==> src/rtl/sum_diff_decoder.sv <==
// sum_diff_decoder
//   Recovers a = (s + d) / 2 and b = (s - d) / 2 from a fixed-point
//   sum/difference pair. Every value is significand * 2^exponent, and the
//   exponents are fixed when the module is elaborated. The datapath is two
//   register stages with valid/ready handshaking on both sides.
//
//   Stage 1 aligns s and d to a common exponent and registers their sum and
//   difference.
//   Stage 2 rescales both results to the a/b formats, flooring toward -inf,
//   and saturates them to the output widths.
//
// Ports
//   clk, rst             clock (rising edge); asynchronous active-high reset
//   in_valid / in_ready  input handshake for the s/d pair
//   s_in, d_in           signed sum / difference significands
//   out_valid / out_ready output handshake for the a/b pair
//   a_out, b_out         signed recovered significands
//   sat_a, sat_b         sticky saturation flags
//   clr_sat              synchronous clear of both flags; a new clamp in the
//                        same cycle takes priority over the clear
module sum_diff_decoder #(
  parameter int S_WIDTH = 18,
  parameter int S_EXP   = -10,
  parameter int D_WIDTH = 19,
  parameter int D_EXP   = -11,
  parameter int A_WIDTH = 16,
  parameter int A_EXP   = -8,
  parameter int B_WIDTH = 17,
  parameter int B_EXP   = -9
) (
  input  logic                      clk,
  input  logic                      rst,
  input  logic                      in_valid,
  output logic                      in_ready,
  input  logic signed [S_WIDTH-1:0] s_in,
  input  logic signed [D_WIDTH-1:0] d_in,
  output logic                      out_valid,
  input  logic                      out_ready,
  output logic signed [A_WIDTH-1:0] a_out,
  output logic signed [B_WIDTH-1:0] b_out,
  output logic                      sat_a,
  output logic                      sat_b,
  input  logic                      clr_sat
);

  // Common exponent and the lossless alignment shifts that reach it.
  localparam int E_C  = (S_EXP < D_EXP) ? S_EXP : D_EXP;
  localparam int SH_S = S_EXP - E_C;
  localparam int SH_D = D_EXP - E_C;
  localparam int WS   = S_WIDTH + SH_S;
  localparam int WD   = D_WIDTH + SH_D;
  localparam int W_I  = ((WS > WD) ? WS : WD) + 1;

  // Output rescale. The extra +1 in the shift is the divide by two. A
  // positive shift is an arithmetic right shift; a negative one becomes a
  // left shift inside a widened intermediate.
  localparam int KA    = A_EXP - E_C + 1;
  localparam int KB    = B_EXP - E_C + 1;
  localparam int SRA_A = (KA > 0) ? KA : 0;
  localparam int SLA_A = (KA < 0) ? -KA : 0;
  localparam int SRA_B = (KB > 0) ? KB : 0;
  localparam int SLA_B = (KB < 0) ? -KB : 0;
  localparam int W_RA  = W_I + SLA_A;
  localparam int W_RB  = W_I + SLA_B;

  // Clamp comparisons run at a width that holds both the raw value and
  // the output range, with at least one spare sign bit.
  localparam int W_CA = ((W_RA > A_WIDTH) ? W_RA : A_WIDTH) + 1;
  localparam int W_CB = ((W_RB > B_WIDTH) ? W_RB : B_WIDTH) + 1;
  localparam logic signed [W_CA-1:0] A_HI = {{(W_CA-A_WIDTH+1){1'b0}}, {(A_WIDTH-1){1'b1}}};
  localparam logic signed [W_CA-1:0] A_LO = {{(W_CA-A_WIDTH+1){1'b1}}, {(A_WIDTH-1){1'b0}}};
  localparam logic signed [W_CB-1:0] B_HI = {{(W_CB-B_WIDTH+1){1'b0}}, {(B_WIDTH-1){1'b1}}};
  localparam logic signed [W_CB-1:0] B_LO = {{(W_CB-B_WIDTH+1){1'b1}}, {(B_WIDTH-1){1'b0}}};

  logic                      v1_q, v1_d, v2_q, v2_d;
  logic                      ld1, ld2;
  logic signed [W_I-1:0]     s_al, d_al, sum_d, dif_d;
  logic signed [W_I-1:0]     r_sum_q, r_dif_q;
  logic signed [W_RA-1:0]    a_raw;
  logic signed [W_RB-1:0]    b_raw;
  logic signed [W_CA-1:0]    a_w;
  logic signed [W_CB-1:0]    b_w;
  logic                      clamp_a, clamp_b;
  logic signed [A_WIDTH-1:0] a_d, a_q;
  logic signed [B_WIDTH-1:0] b_d, b_q;
  logic                      sat_a_d, sat_a_q, sat_b_d, sat_b_q;

  // Stage 1: sign-extend, align, then form the sum and difference. W_I
  // carries one bit of headroom beyond the widest aligned operand, so
  // neither result can overflow.
  always_comb begin
    s_al  = W_I'(s_in) <<< SH_S;
    d_al  = W_I'(d_in) <<< SH_D;
    sum_d = s_al + d_al;
    dif_d = s_al - d_al;
  end

  // Stage 2: rescale, then saturate.
  always_comb begin
    a_raw   = (W_RA'(r_sum_q) >>> SRA_A) <<< SLA_A;
    b_raw   = (W_RB'(r_dif_q) >>> SRA_B) <<< SLA_B;
    a_w     = W_CA'(a_raw);
    b_w     = W_CB'(b_raw);
    clamp_a = (a_w > A_HI) || (a_w < A_LO);
    clamp_b = (b_w > B_HI) || (b_w < B_LO);
    a_d     = a_w[A_WIDTH-1:0];
    b_d     = b_w[B_WIDTH-1:0];
    if (a_w > A_HI) a_d = {1'b0, {(A_WIDTH-1){1'b1}}};
    if (a_w < A_LO) a_d = {1'b1, {(A_WIDTH-1){1'b0}}};
    if (b_w > B_HI) b_d = {1'b0, {(B_WIDTH-1){1'b1}}};
    if (b_w < B_LO) b_d = {1'b1, {(B_WIDTH-1){1'b0}}};
  end

  // Handshake control. Stage 1 also accepts when stage 2 is about to drain
  // into the output, so a full pipeline keeps streaming while out_ready=1.
  assign in_ready = !v1_q || !v2_q || out_ready;

  always_comb begin
    ld1     = in_valid && in_ready;
    ld2     = v1_q && (!v2_q || out_ready);
    v1_d    = ld1 ? 1'b1 : (ld2 ? 1'b0 : v1_q);
    v2_d    = ld2 ? 1'b1 : (out_ready ? 1'b0 : v2_q);
    sat_a_d = (ld2 && clamp_a) || (sat_a_q && !clr_sat);
    sat_b_d = (ld2 && clamp_b) || (sat_b_q && !clr_sat);
  end

  always_ff @(posedge clk or posedge rst) begin
    if (rst) begin
      v1_q    <= 1'b0;
      v2_q    <= 1'b0;
      r_sum_q <= '0;
      r_dif_q <= '0;
      a_q     <= '0;
      b_q     <= '0;
      sat_a_q <= 1'b0;
      sat_b_q <= 1'b0;
    end else begin
      v1_q    <= v1_d;
      v2_q    <= v2_d;
      sat_a_q <= sat_a_d;
      sat_b_q <= sat_b_d;
      if (ld1) begin
        r_sum_q <= sum_d;
        r_dif_q <= dif_d;
      end
      if (ld2) begin
        a_q <= a_d;
        b_q <= b_d;
      end
    end
  end

  assign out_valid = v2_q;
  assign a_out     = a_q;
  assign b_out     = b_q;
  assign sat_a     = sat_a_q;
  assign sat_b     = sat_b_q;

endmodule

==> config.mk <==
export PLATFORM = asap7
export DESIGN_NAME = sum_diff_decoder
export DESIGN_NICKNAME = d
export VERILOG_FILES = /design/src/rtl/sum_diff_decoder.sv
export SDC_FILE = /design/constraint.sdc
export NUM_CORES = 1
export LEC_CHECK = 0
export ABC_AREA = 1
export BUFFER_PORTS_ARGS = -buffer_cell BUFx2_ASAP7_75t_R
export CAP_MARGIN = 0
export CORE_MARGIN = 1.2
export CORE_UTILIZATION = 55
export CORNER = WC
export DETAILED_ROUTE_END_ITERATION = 10
export HOLD_SLACK_MARGIN = 2.0
export PLACE_DENSITY = 0.88
export SLEW_MARGIN = 20
export SYNTH_ARGS = -nofsm -noshare
export SYNTH_HDL_FRONTEND = slang
export SYNTH_SLANG_ARGS = --single-unit
export TNS_END_PERCENT = 100
==> constraint.sdc <==
# times in ps, capacitances in fF
create_clock -name clk -period 970 [get_ports clk]
set_clock_uncertainty 10 [all_clocks]
set_input_delay 145.5 -clock clk [delete_from_list [all_inputs] [get_ports clk]]
set_output_delay 145.5 -clock clk [all_outputs]
set_load 1 [all_outputs]
==> asap7_excerpts/config.mk <==
# Excerpt of asap7/config.mk
# A value set with ?= is a default, which the design's own settings replace.
export DONT_USE_CELLS          = *x1p*_ASAP7* *xp*_ASAP7*
export DONT_USE_CELLS          += SDF* ICG*
export MIN_ROUTING_LAYER       ?= M2
export MIN_CLK_ROUTING_LAYER   ?= M4
export MAX_ROUTING_LAYER       ?= M7
==> asap7_excerpts/tech.lef <==
# Excerpt of asap7/lef/asap7_tech_1x_201209.lef
LAYER M1
  TYPE ROUTING ;
  DIRECTION VERTICAL ;
  PITCH 0.036 ;
  WIDTH 0.018 ;
END M1
LAYER M2
  TYPE ROUTING ;
  DIRECTION HORIZONTAL ;
  WIDTH 0.018 ;
  PITCH 0.045 0.036 ;
END M2
LAYER M3
  TYPE ROUTING ;
  DIRECTION VERTICAL ;
  PITCH 0.036 ;
  WIDTH 0.018 ;
END M3
LAYER M4
  TYPE ROUTING ;
  DIRECTION HORIZONTAL ;
  PITCH 0.048 ;
  WIDTH 0.024 ;
END M4
LAYER M5
  TYPE ROUTING ;
  DIRECTION VERTICAL ;
  PITCH 0.048 ;
  WIDTH 0.024 ;
END M5
LAYER M6
  TYPE ROUTING ;
  DIRECTION HORIZONTAL ;
  PITCH 0.064 ;
  WIDTH 0.032 ;
END M6
LAYER M7
  TYPE ROUTING ;
  DIRECTION VERTICAL ;
  PITCH 0.064 ;
  WIDTH 0.032 ;
  TYPE ROUTING ;
  DIRECTION VERTICAL ;
END M7
# Excerpt of asap7/lef/asap7sc7p5t_28_R_1x_220121a.lef
SITE asap7sc7p5t
  CLASS CORE ;
  SIZE 0.054 BY 0.270 ;
END asap7sc7p5t
==> asap7_excerpts/setRC.tcl <==
# Excerpt of asap7/setRC.tcl
# kohm/um and fF/um, for estimates until the routed wires are extracted.
set_layer_rc -layer M2 -resistance 4.62311E-02 -capacitance 1.84542E-01
set_layer_rc -layer M3 -resistance 3.63251E-02 -capacitance 1.53955E-01
set_layer_rc -layer M4 -resistance 2.03083E-02 -capacitance 1.89434E-01
set_layer_rc -layer M5 -resistance 1.93005E-02 -capacitance 1.71593E-01
set_layer_rc -layer M6 -resistance 1.18619E-02 -capacitance 1.76146E-01
set_layer_rc -layer M7 -resistance 1.25311E-02 -capacitance 1.47030E-01
set_wire_rc -signal -resistance 3.23151E-02 -capacitance 1.73323E-01
set_wire_rc -clock -resistance 5.13971E-02 -capacitance 1.44549E-01
==> asap7_excerpts/cells.lib <==
/* Parts of the Liberty data used for synthesis and timing (excerpt, values as in the source).
   Cells: for some kinds of gate, the type with the most instances after synthesis of the first run.
   It also covers part of the worst setup path after synthesis of the first run. Delay tables are
   given for some arcs of that path, cut to the rows and columns near its slews and loads. Of an
   arc's conditions, only those that set its delay on the path are kept. All files have the units
   and conditions of the first. Everything else is left out. */
/* asap7/lib/NLDM/asap7sc7p5t_AO_RVT_SS_nldm_211120.lib.gz */
library (asap7sc7p5t_AO_RVT_SS_nldm_211120) {
  delay_model : table_lookup;
  capacitive_load_unit (1,ff);
  leakage_power_unit : "1pW";
  time_unit : "1ps";
  voltage_unit : "1V";
  nom_temperature : 100;
  nom_voltage : 0.63;
  operating_conditions (PVT_0P63V_100C) {
    process : 1;
    temperature : 100;
    voltage : 0.63;
  }
  lu_table_template (delay_template_7x7_x1) {
    variable_1 : input_net_transition;
    variable_2 : total_output_net_capacitance;
  }
  cell (AO21x1_ASAP7_75t_R) {
    area : 0.08748;
    leakage_power () {
      value : 1595.57;
    }
    pin (Y) {
      direction : output;
      function : "(A1 * A2) + (B)";
    }
    pin (A1) {
      direction : input;
      capacitance : 0.514506;
    }
    pin (A2) {
      direction : input;
      capacitance : 0.528252;
    }
    pin (B) {
      direction : input;
      capacitance : 0.529141;
    }
  }
  cell (AOI21x1_ASAP7_75t_R) {
    area : 0.11664;
    pin (Y) {
      direction : output;
      function : "(!A1 * !B) + (!A2 * !B)";
      timing () {
        related_pin : "A2";
        timing_sense : negative_unate;
        timing_type : combinational;
        cell_fall (delay_template_7x7_x1) {
          index_1 ("20, 40");
          index_2 ("0.72, 1.44, 2.88");
          values ( \
            "14.7071, 18.0327, 24.4116", \
            "18.6395, 22.541, 29.6529" \
          );
        }
      }
    }
    pin (A1) {
      direction : input;
      capacitance : 1.02945;
    }
    pin (A2) {
      direction : input;
      capacitance : 0.885352;
    }
    pin (B) {
      direction : input;
      capacitance : 1.06635;
    }
  }
}
/* asap7/lib/NLDM/asap7sc7p5t_INVBUF_RVT_SS_nldm_220122.lib.gz */
library (asap7sc7p5t_INVBUF_RVT_SS_nldm_211120) {
  lu_table_template (delay_template_7x7_x1) {
    variable_1 : input_net_transition;
    variable_2 : total_output_net_capacitance;
  }
  cell (INVx1_ASAP7_75t_R) {
    area : 0.04374;
    leakage_power () {
      value : 707.158;
    }
    pin (Y) {
      direction : output;
      function : "!A";
    }
    pin (A) {
      direction : input;
      capacitance : 0.578766;
    }
  }
  cell (INVx2_ASAP7_75t_R) {
    area : 0.05832;
    pin (Y) {
      direction : output;
      function : "!A";
      timing () {
        related_pin : "A";
        timing_sense : negative_unate;
        timing_type : combinational;
        cell_rise (delay_template_7x7_x1) {
          index_1 ("10, 20, 40");
          index_2 ("1.44, 2.88");
          values ( \
            "10.9434, 15.7006", \
            "14.43, 19.3887", \
            "19.1038, 26.0429" \
          );
        }
      }
    }
    pin (A) {
      direction : input;
      capacitance : 1.10936;
    }
  }
}
/* asap7/lib/NLDM/asap7sc7p5t_OA_RVT_SS_nldm_211120.lib.gz */
library (asap7sc7p5t_OA_RVT_SS_nldm_211120) {
  lu_table_template (delay_template_7x7_x1) {
    variable_1 : input_net_transition;
    variable_2 : total_output_net_capacitance;
  }
  cell (OAI21x1_ASAP7_75t_R) {
    area : 0.11664;
    pin (Y) {
      direction : output;
      function : "(!A1 * !A2) + (!B)";
      timing () {
        related_pin : "A1";
        timing_sense : negative_unate;
        timing_type : combinational;
        cell_rise (delay_template_7x7_x1) {
          index_1 ("40, 80, 160");
          index_2 ("0.72, 1.44");
          values ( \
            "24.8917, 30.4295", \
            "31.8561, 39.0261", \
            "40.9658, 50.5657" \
          );
        }
      }
    }
    pin (A1) {
      direction : input;
      capacitance : 1.02824;
    }
    pin (A2) {
      direction : input;
      capacitance : 0.874367;
    }
    pin (B) {
      direction : input;
      capacitance : 1.16756;
    }
  }
}
/* asap7/lib/NLDM/asap7sc7p5t_SEQ_RVT_SS_nldm_220123.lib */
library (asap7sc7p5t_SEQ_RVT_SS_nldm_220123) {
  cell (DFFASRHQNx1_ASAP7_75t_R) {
    area : 0.37908;
    leakage_power () {
      value : 4004.39;
    }
    pin (QN) {
      direction : output;
      function : "IQN";
    }
    pin (CLK) {
      direction : input;
      capacitance : 0.433982;
    }
    pin (D) {
      direction : input;
      capacitance : 0.527811;
    }
    pin (RESETN) {
      direction : input;
      capacitance : 0.704025;
    }
    pin (SETN) {
      direction : input;
      capacitance : 1.02641;
    }
    ff (IQN,IQNN) {
      clear : "!SETN";
      clocked_on : "CLK";
      next_state : "!D";
      preset : "!RESETN";
    }
  }
}
/* asap7/lib/NLDM/asap7sc7p5t_SIMPLE_RVT_SS_nldm_211120.lib.gz */
library (asap7sc7p5t_SIMPLE_RVT_SS_nldm_211120) {
  lu_table_template (delay_template_7x7_x1) {
    variable_1 : input_net_transition;
    variable_2 : total_output_net_capacitance;
  }
  cell (AND4x1_ASAP7_75t_R) {
    area : 0.10206;
    pin (Y) {
      direction : output;
      function : "(A * B * C * D)";
      timing () {
        related_pin : "A";
        timing_sense : positive_unate;
        timing_type : combinational;
        cell_rise (delay_template_7x7_x1) {
          index_1 ("10, 20, 40");
          index_2 ("0.72, 1.44, 2.88");
          values ( \
            "40.2212, 46.7125, 57.6849", \
            "42.5681, 49.0651, 60.0527", \
            "48.3751, 54.798, 65.6762" \
          );
        }
      }
    }
    pin (A) {
      direction : input;
      capacitance : 0.553061;
    }
    pin (B) {
      direction : input;
      capacitance : 0.510941;
    }
    pin (C) {
      direction : input;
      capacitance : 0.507309;
    }
    pin (D) {
      direction : input;
      capacitance : 0.526481;
    }
  }
  cell (NAND2x1_ASAP7_75t_R) {
    area : 0.08748;
    pin (Y) {
      direction : output;
      function : "(!A) + (!B)";
      timing () {
        related_pin : "B";
        timing_sense : negative_unate;
        timing_type : combinational;
        cell_fall (delay_template_7x7_x1) {
          index_1 ("10, 20, 40, 80");
          index_2 ("0.72, 1.44, 2.88");
          values ( \
            "10.6959, 13.9157, 20.2713", \
            "13.6523, 17.3212, 23.6727", \
            "17.6222, 22.6604, 30.5918", \
            "22.5577, 29.4689, 40.4363" \
          );
        }
      }
    }
    pin (A) {
      direction : input;
      capacitance : 0.924899;
    }
    pin (B) {
      direction : input;
      capacitance : 0.924444;
    }
  }
  cell (NOR2x1_ASAP7_75t_R) {
    area : 0.08748;
    leakage_power () {
      value : 1352.53;
    }
    pin (Y) {
      direction : output;
      function : "(!A * !B)";
    }
    pin (A) {
      direction : input;
      capacitance : 0.940205;
    }
    pin (B) {
      direction : input;
      capacitance : 0.955654;
    }
  }
  cell (XNOR2x2_ASAP7_75t_R) {
    area : 0.16038;
    pin (Y) {
      direction : output;
      function : "(A * B) + (!A * !B)";
      timing () {
        related_pin : "B";
        timing_sense : negative_unate;
        timing_type : combinational;
        when : "!A";
        cell_fall (delay_template_7x7_x1) {
          index_1 ("5, 10, 20");
          index_2 ("1.44, 2.88, 5.76, 11.52");
          values ( \
            "51.3078, 56.915, 65.9731, 81.4372", \
            "52.9318, 58.5412, 67.5719, 83.0683", \
            "55.9515, 61.5495, 70.5937, 86.0931" \
          );
        }
      }
    }
    pin (A) {
      direction : input;
      capacitance : 0.902191;
    }
    pin (B) {
      direction : input;
      capacitance : 0.858791;
    }
  }
}
; After elaboration in Yosys (flattened, before gate mapping)
; Cells that the tools add are included.
; W data, S select, Z words.
[totals]
wordCells = 40
regBits = 77
output_inout_bits = 37
inputBits = 42
[classes]
mux = 8
magnitude_cmp = 4
reduce_logical = 18
addsub = 2
[ops]
columns = operator, count
row1 = $mux W17, 2
row2 = $mux W16, 2
row3 = $add A19 B19 Y20, 1
row4 = $sub A19 B19 Y20, 1
row5 = $gt A17 B17 Y1 const B, 1
row6 = $lt A17 B17 Y1 const B, 1
row7 = $gt A16 B16 Y1 const B, 1
row8 = $lt A16 B16 Y1 const B, 1
row9 = $logic_or A1 B1 Y1, 7
row10 = $logic_and A1 B1 Y1, 6
row11 = $mux W1, 4
row12 = $reduce_bool A2 Y1, 2
row13 = $logic_not A1 Y1, 3

; Depth between registers and ports, before layout
; Gate-level depths: netlist of the first run.
[logic_depth]
ltp_word = 5
mapped_depth = 11
depth_no_buf = 11

; Worst setup path after synthesis of the first run
; No wires, ideal clock.
[synth_timing]
path_kind = input to register
from = input port s_in[10]
to = register r_sum_q[18]
t_arrival_ps = 492.3
setup_ps = 38.6
cell_stages = 10
path_slack_ps = 429.1
required_time_ps = 921.4
n_path_buf = 0
cell_sequence = XNOR2x2 INVx2 NAND2x1 NOR2x1 AND4x1 AOI21x1 INVx1 AO21x1 FAx1 OAI21x1
[synth_via]
elab_chain_cells = 1
[synth_rtl]
columns = element, line_no
row1 = from (decl), 35  ; input logic signed [S_WIDTH-1:0] s_in,
row2 = $add A19 B19 Y20, 94  ; sum_d = s_al + d_al;
row3 = to (signal assigned), 143  ; r_sum_q <= sum_d;
row4 = to (decl), 78  ; logic signed [W_I-1:0] r_sum_q, r_dif_q;
; No other way between the ends.
; A chain may end at the register's enable or synchronous reset.

; Worst setup path after layout of the first run
[layout_timing]
from = register v1_q
to = register r_dif_q[3]
[layout_via]
elab_chain_cells = 4
[layout_rtl]
columns = element, line_no
row1 = from (decl), 75  ; logic v1_q, v1_d, v2_q, v2_d;
row2 = from (signal assigned), 138  ; v1_q <= v1_d;
row3 = $logic_not A1 Y1, 116  ; assign in_ready = !v1_q || !v2_q || out_ready;
row4 = $logic_or A1 B1 Y1 (2 in a row), 116
row5 = $logic_and A1 B1 Y1, 119  ; ld1 = in_valid && in_ready;
row6 = to (signal assigned), 144  ; r_dif_q <= dif_d;
row7 = to (decl), 78
; No other way between the ends.

; Use of the excerpt's cells after synthesis of the first run
[synth_cells_by_type]
columns = cell, count, total_area_um2
row1 = INVx1, 102, 4.461
row2 = NOR2x1, 86, 7.523
row3 = AO21x1, 79, 6.911
row4 = DFFASRHQNx1, 70, 26.536
row5 = NAND2x1, 47, 4.112
row6 = AOI21x1, 40, 4.666
row7 = OAI21x1, 32, 3.732
row8 = XNOR2x2, 12, 1.925
row9 = INVx2, 9, 0.525
row10 = AND4x1, 1, 0.102
row11 = types not in the excerpt (15), 104, 12.349
row12 = total, 582, 72.842

; Slew, load and delay along the worst setup path after synthesis of the first run
; No wires, ideal clock.
[synth_launch]
path_kind = input to register
port_arrival_ps = 145.5
[synth_path_arcs]
columns = cell, pins, edge_in_out, input_transition_ps, fanout, output_load_fF, cell_delay_ps, t_out_ps
row1 = XNOR2x2, B->Y, rise->fall, 0.0, 6, 4.84, 61.5, 207.0
row2 = INVx2, A->Y, fall->rise, 35.5, 3, 2.75, 24.0, 230.9
row3 = NAND2x1, B->Y, rise->fall, 28.3, 3, 2.44, 24.4, 255.3
row4 = NOR2x1, B->Y, fall->rise, 30.3, 2, 1.57, 25.0, 280.3
row5 = AND4x1, A->Y, rise->rise, 33.2, 1, 0.89, 47.9, 328.2
row6 = AOI21x1, A2->Y, rise->fall, 25.7, 2, 1.43, 19.2, 347.4
row7 = INVx1, A->Y, fall->rise, 30.4, 1, 0.51, 16.1, 363.6
row8 = AO21x1, A1->Y, rise->rise, 17.8, 1, 1.39, 32.5, 396.1
row9 = FAx1, CI->SN, rise->fall, 26.5, 1, 1.02, 71.3, 467.4
row10 = OAI21x1, A1->Y, fall->rise, 48.8, 1, 0.53, 24.9, 492.3
[synth_path_end]
t_arrival_ps = 492.3
required_time_ps = 921.4
path_slack_ps = 429.1

==> flow_metrics.tcl, run 1 <==
set metrics [dict create \
    worstSkewPairLatency_ps 92 \
    finalHoldViolations 0 \
    max_freq_ghz 1.828 \
    maxCapViolations 0 \
    ctsHtreeMaxLevel 3 \
    final_period_minus_worst_setup_slack_ps 546.9 \
    dp_hpwl_um 1055 \
    detailroute.via_count 4972 \
    drive_above_1_share 0.2684 \
    synth_top_flop_cell "DFFASRHQNx1" \
    cts-root-buf "BUFx4" \
    fp.dieArea_um2 193.4 \
    worst_slack_setup_final_ps 423.1 \
    post-place-ws_ps 360.3 \
    post-synth-top-count-cell "INVx1" \
    register_area_share_after_synthesis 0.3643 \
    multi_input_area_um2 40.17 \
    worst_r2r_startpoint "v1_q$_DFFE_PP0P_" \
    tns_ps 0 \
    max-clock-path-buffers 2 \
    crit_path_top_delay_cell "BUFx2" \
    static-leakage-power_nw 745.5 \
    max-vdd-ir-drop_mv 0.9714 \
    cp_data_arrival_time_ps 620 \
    largest_net_degree_at_the_start_of_global_routing 44 \
    gp_routability_congestion 0.5626 \
    synth_top_cells_by_area "DFFASRHQNx1 36%, NOR2x1 10%, AO21x1 9.5%, XOR2x2 7.5%, AOI21x1 6.4%" \
    synth.cell_area_um2 72.84 \
    timing.critical_path.required_ps 1043 \
    floorplan.core_area_um2 129.8 \
    drc 0 \
    clkTransAtPathRegs_ps 36 \
    cp.buffers_inverters 3 \
    post-route-period-util 0.5638 \
    diodes 0 \
    synthesis.instances 582 \
    initial_core_util 0.5611 \
    detailedRoute.firstPassIterationCount 4 \
    status "finished clean" \
    hold_path_end "sat_a$_DFF_PP0_" \
    fraction_of_post_synthesis_cell_area_in_the_top_cell_type_by_area 0.3643 \
    synth.cells.most_frequent "102 x INVx1, 86 x NOR2x1, 79 x AO21x1" \
    worstHoldPathCells 2 \
    holdCritPathClass "in2reg" \
    fp.dieH_um 13.91 \
    type_of_origin_of_the_critical_path "flop" \
    io_buffer_count 78 \
    layout.cell_area.non_filler_um2 85.06 \
    timing.critical_path.cells "INVx1, AND3x1, INVx1, AND2x2, BUFx2, NOR2x1, AO21x1" \
    num-nets-final 773 \
    post_cts_resize_count 0 \
    crit_path_max_fanout 29 \
    endpoint_kind "flop" \
    grt_first_pass_wirelength_um 2080 \
    chipWidth_um 13.91 \
    worst_margin_slew_ps 222.6 \
    path_common_cell "INVx1" \
    rr_worst_depth 7 \
    final.fill_count 689 \
    grt_overflow_total 0 \
    slew_viol_final 0 \
    drt-initial-drc-count 127 \
    hold_path_startpoint "clr_sat" \
    row_count 42 \
    final_antenna_net_count 0 \
    cts-buffers-inserted 9 \
    grt_pass1_vias 4730 \
    power_density_nw_per_um2 2759 \
    route.final.wire_length_um 1231 \
    cts.sinks 70 \
    setup_viol 0 \
    post-cts-setup-buffers 0 \
    worst_slew_margin_rel 0.3044 \
    synth_async_sr_flop_share 1.000 \
    dpl-instance-area_um2 83.24 \
    wl_per_cell_um 1.505 \
    yosysUniqueCellTypes 25 \
    crit_type "reg2reg" \
    io-pin-count 79 \
    hold_bufs_inserted_after_cts 0 \
    groute.usage.overall 0.08089 \
    post-synth-top-area-cell "DFFASRHQNx1" \
    tritoncts "built" \
    ff2ff_setup_slack_ps 423 \
    timing.critical_path.from "v1_q$_DFFE_PP0P_" \
    unrepaired_setup_endpoints_after_global_routing "false" \
    synth_seq_cells 70 \
    critPathMaxStageDelay_ps 123 \
    cp_top_family "buffers and inverters" \
    final-seq-area_um2 26.54 \
    avgViaCountPerCell 6.078 \
    synth_area_per_inst_um2 0.1252 \
    areaGrowthSynthToFinish_pct 16.77 \
    warnings_from_yosys 1 \
    crit-reg2reg-capture "r_dif_q[3]$_DFFE_PP0P_" \
]
[sequential cells by signal (all words and copies together), names as in the netlist]
name       count
v1_q           1
out_valid      1
r_dif_q       17
r_sum_q       16
sat_a          1
sat_b          1
a_out         16
b_out         17
[cell usage in the layout (no fill, tap or decap), types with 20 or more instances in the layout]
| cell | n |
|---|---|
| AND2x2 | 20 |
| AO21x1 | 78 |
| AOI21x1 | 40 |
| BUFx2 | 80 |
| DFFASRHQNx1 | 70 |
| INVx1 | 101 |
| NAND2x1 | 47 |
| NOR2x1 | 86 |
| OAI21x1 | 32 |
| TIEHIx1 | 70 |
| XOR2x2 | 34 |
[through the flow]
step                      total power, mW  hold slack (ps)    util  std cells
after CTS                          0.2359            51.96  0.6552        818
after detailed placement           0.1896            74.58  0.6412        802
after global routing               0.2441            48.13  0.6552        818
after global placement             0.1879            74.45  0.6412        802
final                              0.2347            55.11  0.6552        818
after floorplan                    0.1670            71.61       -        651
[kinds of logic after synthesis]
kind of cell	count (synthesis)	share of synthesized area
AND/OR/NAND/NOR	165	0.2010
AO/OA/AOI/OAI	164	0.2284
buffers and inverters	126	0.08387
flip-flops	70	0.3643
XOR/XNOR	47	0.1037
adder cells (fa/ha/maj)	9	0.01821
other	1	0.0006005
[cell type report]
cell class | count | share of cell area
flip-flops and latches | 70 | 0.3120
clock buffers | 12 | 0.01766
well taps | 84 | 0.02880
repair buffers | 81 | 0.06959
tie cells | 70 | 0.03600
multi-input cells | 385 | 0.4722
inverters | 112 | 0.05999
clock inverters | 4 | 0.003771
[worst max path at each step]
stage,endpoint,depth (start not counted)
after floorplan,r_sum_q[18]$_DFFE_PP0P_,10
after global placement,r_dif_q[16]$_DFFE_PP0P_,8
after detailed placement,r_dif_q[16]$_DFFE_PP0P_,8
after CTS,r_sum_q[15]$_DFFE_PP0P_,7
after global routing,r_sum_q[15]$_DFFE_PP0P_,7
final,r_dif_q[3]$_DFFE_PP0P_,7
[where the power goes]
group | total [mW] | internal, mW | switching [mW]
Sequential | 0.0913 | 0.0818 | 0.00933
Combinational | 0.0963 | 0.0458 | 0.0499
Clock | 0.0472 | 0.0239 | 0.0232
[metal layers]
metal  wire (um)  vias to the layer above  part of all wire  track usage
M1             -                     2022                 -            -
M2           455                     2624              0.37       0.1884
M3           618                      274              0.50       0.1613
M4           114                       52             0.093      0.02085
M5            43                        0             0.035      0.02543
M6             0                        0                 0            0
M7             0                        -                 0            0
Power figures use the tool's default switching activity.
==> run 2, diff against run 1 <==
- ABC_AREA: 1 -> 0
- clock period: 970 -> 540 ps (I/O delays scaled with it)
==> run 2 against run 1 <==
  * Synthesized area grew 1.3%
  * Global-route usage is 0.77 points higher
  * Sequential power increased by 80%
  * Non-clock buffer count is 62 higher
  * Power increased by 77%
  * Critical path depth grew 4
  * Synthesized cell count down 7.4%
  * Design area rose by 5.1%
  * Via count grew 9.8%
  * Combinational power up 75%
  * Sequential share of layout area shrank 1.5 points
  * First-iteration DRC count rose by 17%
==> flow_metrics.tcl, run 2 <==
set metrics [dict create \
    status "finished clean" \
    grt_first_pass_wirelength_um 2294 \
    power_switching_mw 0.1356 \
    post_layout_nonfiller_instances 827 \
    crit_path_max_fanout 4 \
    maxCapViolations 0 \
    dp_hpwl_um 1151 \
    final_antenna_net_count 0 \
    total_power_mw 0.4162 \
    power_density_nw_per_um2 4656 \
    grt_overflow_total 0 \
    synth_top_flop_cell "DFFASRHQNx1" \
    final_hold_slack_ps 13.86 \
    fraction_of_post_synthesis_cell_area_in_the_top_cell_type_by_area 0.3598 \
    layout_common_cells "137 x BUFx2, 70 x DFFASRHQNx1, 70 x TIEHIx1, 66 x INVx1, 59 x NAND2x1" \
    endpoint_kind "flop" \
    num-nets-final 782 \
    detailroute.via_count 5458 \
    final_common_cell "BUFx2" \
    synth_async_sr_flop_share 1.000 \
    grt_pass1_vias 5125 \
    post-synth-top-count-cell "DFFASRHQNx1" \
    finalHoldViolations 0 \
    unrepaired_setup_endpoints_after_global_routing "false" \
    worst_slew_margin_rel 0.3566 \
    row_count 42 \
    wl_m2_um 512 \
    crit_type "in2reg" \
    route.final.wire_length_um 1396 \
    gp_routability_congestion 0.5795 \
    post-place-ws_ps -54.69 \
    highest-signal-layer "M5" \
    clkTransAtPathRegs_ps 32 \
    internal_power_mw 0.2799 \
    post-synth-top-area-cell "DFFASRHQNx1" \
    type_of_origin_of_the_critical_path "input pin" \
    fp.dieArea_um2 195.4 \
    yosysUniqueCellTypes 40 \
    register_area_share_after_synthesis 0.3598 \
    cp_data_arrival_time_ps 544 \
    synth.cell_area_um2 73.76 \
    cts-buffers-inserted 9 \
    largest_net_degree_at_the_start_of_global_routing 66 \
    diodes 0 \
    warnings_from_yosys 1 \
    final_period_minus_worst_setup_slack_ps 499.0 \
    avgViaCountPerCell 6.600 \
    drive_above_1_share 0.4495 \
    max-clock-path-buffers 2 \
    fp.dieH_um 13.98 \
    chipWidth_um 13.98 \
    post-route-period-util 0.9241 \
    m3RoutedLength_um 699 \
    power.combinational.fraction 0.407 \
    tritoncts "built" \
    io_buffer_count 78 \
    p_clk_frac 0.199 \
    io-pin-count 79 \
    initial_core_util 0.5655 \
    max_freq_ghz 2.004 \
    synth_area_per_inst_um2 0.1368 \
    areaGrowthSynthToFinish_pct 21.21 \
    final.fill_count 637 \
    drc 0 \
    detailedRoute.firstPassIterationCount 4 \
    synth_seq_cells 70 \
    holdCritPathClass "in2reg" \
    groute.usage.overall 0.08863 \
    timing.critical_path.required_ps 585 \
    worstSkewPairLatency_ps 92 \
    cts.sinks 70 \
    seqPwrFrac 0.394 \
    synthesis.instances 539 \
    cts-root-buf "BUFx4" \
    setup_viol 0 \
    worst_slack_setup_final_ps 40.97 \
    static-leakage-power_nw 807.3 \
    wl_per_cell_um 1.688 \
    drt-initial-drc-count 148 \
    dp_cells 809 \
    tns_ps 0 \
    floorplan.core_area_um2 130.4 \
    slew_viol_final 0 \
    synth.cells.most_frequent "70 x DFFASRHQNx1, 67 x INVx1, 59 x NAND2x1" \
    total_length_of_routed_m4_wires_um 125 \
    post-cts-setup-buffers 0 \
    max-vdd-ir-drop_mv 1.982 \
    worst_margin_slew_ps 205.9 \
    ctsHtreeMaxLevel 3 \
    power.switching_fraction 0.3257 \
    synth_top_cells_by_area "DFFASRHQNx1 36%, XNOR2x2 8.3%, NAND2x1 7.0%, OA21x2 6.5%, AO21x1 6.0%" \
]
==> run 2: final timing paths <==
path,start,to,slack [ps],depth (start not counted)
worst max-delay path,d_in[9],r_sum_q[18]$_DFFE_PP0P_,41,11
worst min-delay path,clr_sat,sat_b$_DFF_PP0_,14,3
worst max register to register,out_valid$_DFFE_PP0P_,r_sum_q[17]$_DFFE_PP0P_,74,5
worst min register to register,sat_a$_DFF_PP0_,sat_a$_DFF_PP0_,76,1
max in group asynchronous,rst,r_sum_q[7]$_DFFE_PP0P_,337,3
min in group asynchronous,rst,b_out[11]$_DFFE_PP0P_,23,2
==> run 2: power groups by stage <==
stage / combinational [mW] / clock, mW / sequential (mW)
after floorplan: 0.128 / 0 / 0.165
after global placement: 0.167 / 0 / 0.166
after detailed placement: 0.169 / 0 / 0.167
after CTS: 0.170 / 0.0831 / 0.164
after global routing: 0.179 / 0.0871 / 0.165
final: 0.169 / 0.0829 / 0.164
==> run 2: repair_timing <==
item | CTS | global route
setup endpoints to repair | 0 | 0
hold buffers | 2 | 0
endpoints found under the hold margin | 3 | 0
gates resized for setup | 0 | 0
==> run 2: logic make-up (layout without fill, tap and decap cells) <==
kind of cell,after synthesis,count (layout),share of synthesized area
DFF,70,70,0.3598
buffers and inverters,91,226,0.07076
and+or+nand+nor,155,155,0.1868
other,1,70,0.0005930
AOI/OAI and AO/OA,148,148,0.2283
adders and majority gates,25,25,0.04645
xor gates and xnor gates,49,49,0.1073
==> run 2: layout make-up <==
cell class	count	area, um2	area share
sequential	70	26.54	0.2968
multi-input combinational	377	41.96	0.4693
inverter	67	2.960	0.03311
timing repair buffer	143	10.70	0.1197
tap	84	2.449	0.02740
clock buffer	12	1.400	0.01566
tie	70	3.062	0.03425
clock inverter	4	0.3353	0.003751
==> run 2: routing by layer <==
layer  GRT usage  vias to the layer above
M1             -                     2115
M2        0.1988                     2990
M3        0.1796                      302
M4       0.02258                       51
M5       0.03147                        0
M6             0                        0
M7             0                        -
==> run 2: metrics by stage <==
step / area, um2 / utilization
5_1_grt: 89.40 / 0.6854
4_1_cts: 89.40 / 0.6854
6_report: 89.40 / 0.6854
3_5_place_dp: 87.52 / 0.6710
2_1_floorplan: 77.33 / -
3_3_place_gp: 87.52 / 0.6710
==> run 2: critical path, stage by stage <==
cell      delay (ps)
BUFx2             29
XOR2x1            37
AND4x1            52
AND3x1            41
AOI221x1          34
OR5x1             80
NAND2x1           32
MAJx2             43
FAx1              60
AND3x1            35
AOI21x1           18
==> run 3, diff against run 2 <==
- CORE_ASPECT_RATIO: default -> 0.6
- CTS_CLUSTER_DIAMETER: default -> 20
- RECOVER_POWER: default -> 25
==> run 3 against run 2 <==
  * The flow now finishes with violations (slew limit)
  * Critical path depth unchanged
  * First-iteration DRC count up 18%
  * Register-to-register slack worse by 2 ps
  * Count of clock-buffer cells in the layout down 1
  * Sequential share of layout area up 0.15 points
  * Final cell count down 2.1%
  * Global-route usage up 0.47 points
  * Worst setup slack worse by 10 ps
  * Design area down 0.51%
  * Power down 0.95%
  * Largest cell class unchanged
  * Largest power group unchanged
==> flow_metrics.tcl, run 3 (synthesis gave the netlist of run 2 again) <==
set metrics [dict create \
    tritoncts "built" \
    drc 0 \
    maxCapViolations 0 \
    worstSkewPairLatency_ps 91 \
    final_antenna_net_count 0 \
    dp_hpwl_um 1218 \
    holdCritPathClass "in2reg" \
    type_of_origin_of_the_critical_path "input pin" \
    endpoint_kind "flop" \
    ctsHtreeMaxLevel 3 \
    ff2ff_setup_slack_ps 72 \
    status "finished with violations" \
    timing.critical_path.cells "BUFx2, XOR2x1, AND4x1, AND3x1, AOI221x1, OR5x1, NAND2x1, MAJx2, FAx1, AND3x1, AOI21x1" \
    chipWidth_um 17.35 \
    clkTransAtPathRegs_ps 34 \
    gr-usage-m3 0.1642 \
    floorplan.core_area_um2 128.8 \
    post_cts_resize_count 0 \
    hold_path_startpoint "clr_sat" \
    grt_first_pass_wirelength_um 2409 \
    crit-reg2reg-capture "r_dif_q[14]$_DFFE_PP0P_" \
    groute.usage.overall 0.09336 \
    total_power_mw 0.4123 \
    row_count 32 \
    areaGrowthSynthToFinish_pct 20.60 \
    groute.layer.m4.usage 0.02382 \
    crit_type "in2reg" \
    unrepaired_setup_endpoints_after_global_routing "false" \
    worst_slew_margin_rel -0.9793 \
    drt-initial-drc-count 175 \
    detailedRoute.firstPassIterationCount 4 \
    post-route-period-util 0.9430 \
    finalHoldViolations 0 \
    grtUsagem2 0.2426 \
    final.fill_count 652 \
    avgViaCountPerCell 6.863 \
    finish.utilization 0.6908 \
    crit_path_top_delay_cell "OR5x1" \
    cts-buffers-inserted 9 \
    slew_viol_final 49 \
    power_density_nw_per_um2 4635 \
    critPathMaxStageDelay_ps 81 \
    max-vdd-ir-drop_mv 1.928 \
    grt_overflow_total 0 \
    static-leakage-power_nw 808.2 \
    grt_most_used_layer "M2" \
    num-nets-final 785 \
    max_freq_ghz 1.964 \
    route.final.wire_length_um 1472 \
    gp_routability_congestion 0.5868 \
    fp.dieH_um 11.37 \
    layout_common_cells "137 x BUFx2, 70 x DFFASRHQNx1, 70 x TIEHIx1, 67 x INVx1, 59 x NAND2x1" \
    final_period_minus_worst_setup_slack_ps 509.2 \
    post-place-ws_ps -59.08 \
    io_buffer_count 78 \
    path_common_cell "AND3x1" \
    final_common_cell "BUFx2" \
    dpl-instance-area_um2 87.26 \
    rr_worst_depth 6 \
    largest_net_degree_at_the_start_of_global_routing 57 \
    io-pin-count 79 \
    failed_checks "slew limit" \
    worst_r2r_startpoint "v1_q$_DFFE_PP0P_" \
    cp_data_arrival_time_ps 553 \
    detailroute.via_count 5559 \
    worst_margin_slew_ps 633.4 \
    setup_viol 0 \
    timing.critical_path.required_ps 584 \
    diodes 0 \
    wl_per_cell_um 1.817 \
    cts.sinks 70 \
    hold_path_end "sat_a$_DFF_PP0_" \
    worst_slack_setup_final_ps 30.80 \
    drive_above_1_share 0.4504 \
    max-clock-path-buffers 2 \
    worstHoldPathCells 3 \
    crit_path_max_fanout 4 \
    initial_core_util 0.5728 \
    fp.dieArea_um2 197.3 \
    layout.cell_area.non_filler_um2 88.95 \
    grt_pass1_vias 5076 \
    cts-root-buf "BUFx4" \
]
[run 3: cell count changes in the layout (fill, tap and decap cells not counted), sizes merged]
cell / before / now
INV: 71 / 72
BUF: 155 / 157
[run 3: worst max-delay path by stage]
stage / from / end / slack (ps)
2_1_floorplan: d_in[11] / r_sum_q[18]$_DFFE_PP0P_ / -38
3_3_place_gp: d_in[12] / r_sum_q[18]$_DFFE_PP0P_ / -47
3_5_place_dp: s_in[11] / r_sum_q[18]$_DFFE_PP0P_ / -59
4_1_cts: s_in[11] / r_sum_q[18]$_DFFE_PP0P_ / 37
5_1_grt: s_in[11] / r_sum_q[18]$_DFFE_PP0P_ / 15
6_report: s_in[11] / r_sum_q[18]$_DFFE_PP0P_ / 31
[run 3: final cells by class]
class / instances / area [um2] / area share
clock buffers: 11 / 1.166 / 0.01311
clock inverters: 5 / 0.4082 / 0.004589
inverters: 67 / 2.931 / 0.03295
multi-input cells: 377 / 41.96 / 0.4717
flip-flops and latches: 70 / 26.54 / 0.2983
well taps: 64 / 1.866 / 0.02098
tie cells: 70 / 3.062 / 0.03442
repair buffers: 146 / 11.02 / 0.1239
[run 3: through the flow]
step | hold slack (ps) | setup TNS, ps | cells
floorplan | 61.45 | -38.03 | 608
detailed placement | 75.05 | -129.7 | 792
global route | 10.34 | 0 | 810
finish | 13.14 | 0 | 810
global placement | 74.54 | -93.28 | 792
CTS | 11.92 | 0 | 810
[run 3: power breakdown]
part	internal, mW	switching, mW	leakage, nW
sequential	0.148	0.0159	180
combinational	0.0926	0.0785	603
clock	0.0331	0.0430	25.5
[run 3: critical path: cells and delay by family]
family | cells | cell delay [ps]
buf+inv | 1 | 30
xor+xnor | 1 | 37
compound gates | 2 | 55
fa+ha+maj | 2 | 108
simple gates | 5 | 241
[run 3: per-layer routing]
metal  part of all wire  wire [um]
M2                 0.39        570
M3                 0.43        630
M4                 0.15        217
M5                0.036         53
M6                    0          0
M7                    0          0
[run 3: timing repair]
action,in CTS,in global routing
hold buffers,2,0
endpoints found under the hold margin,3,0
setup buffers,0,0
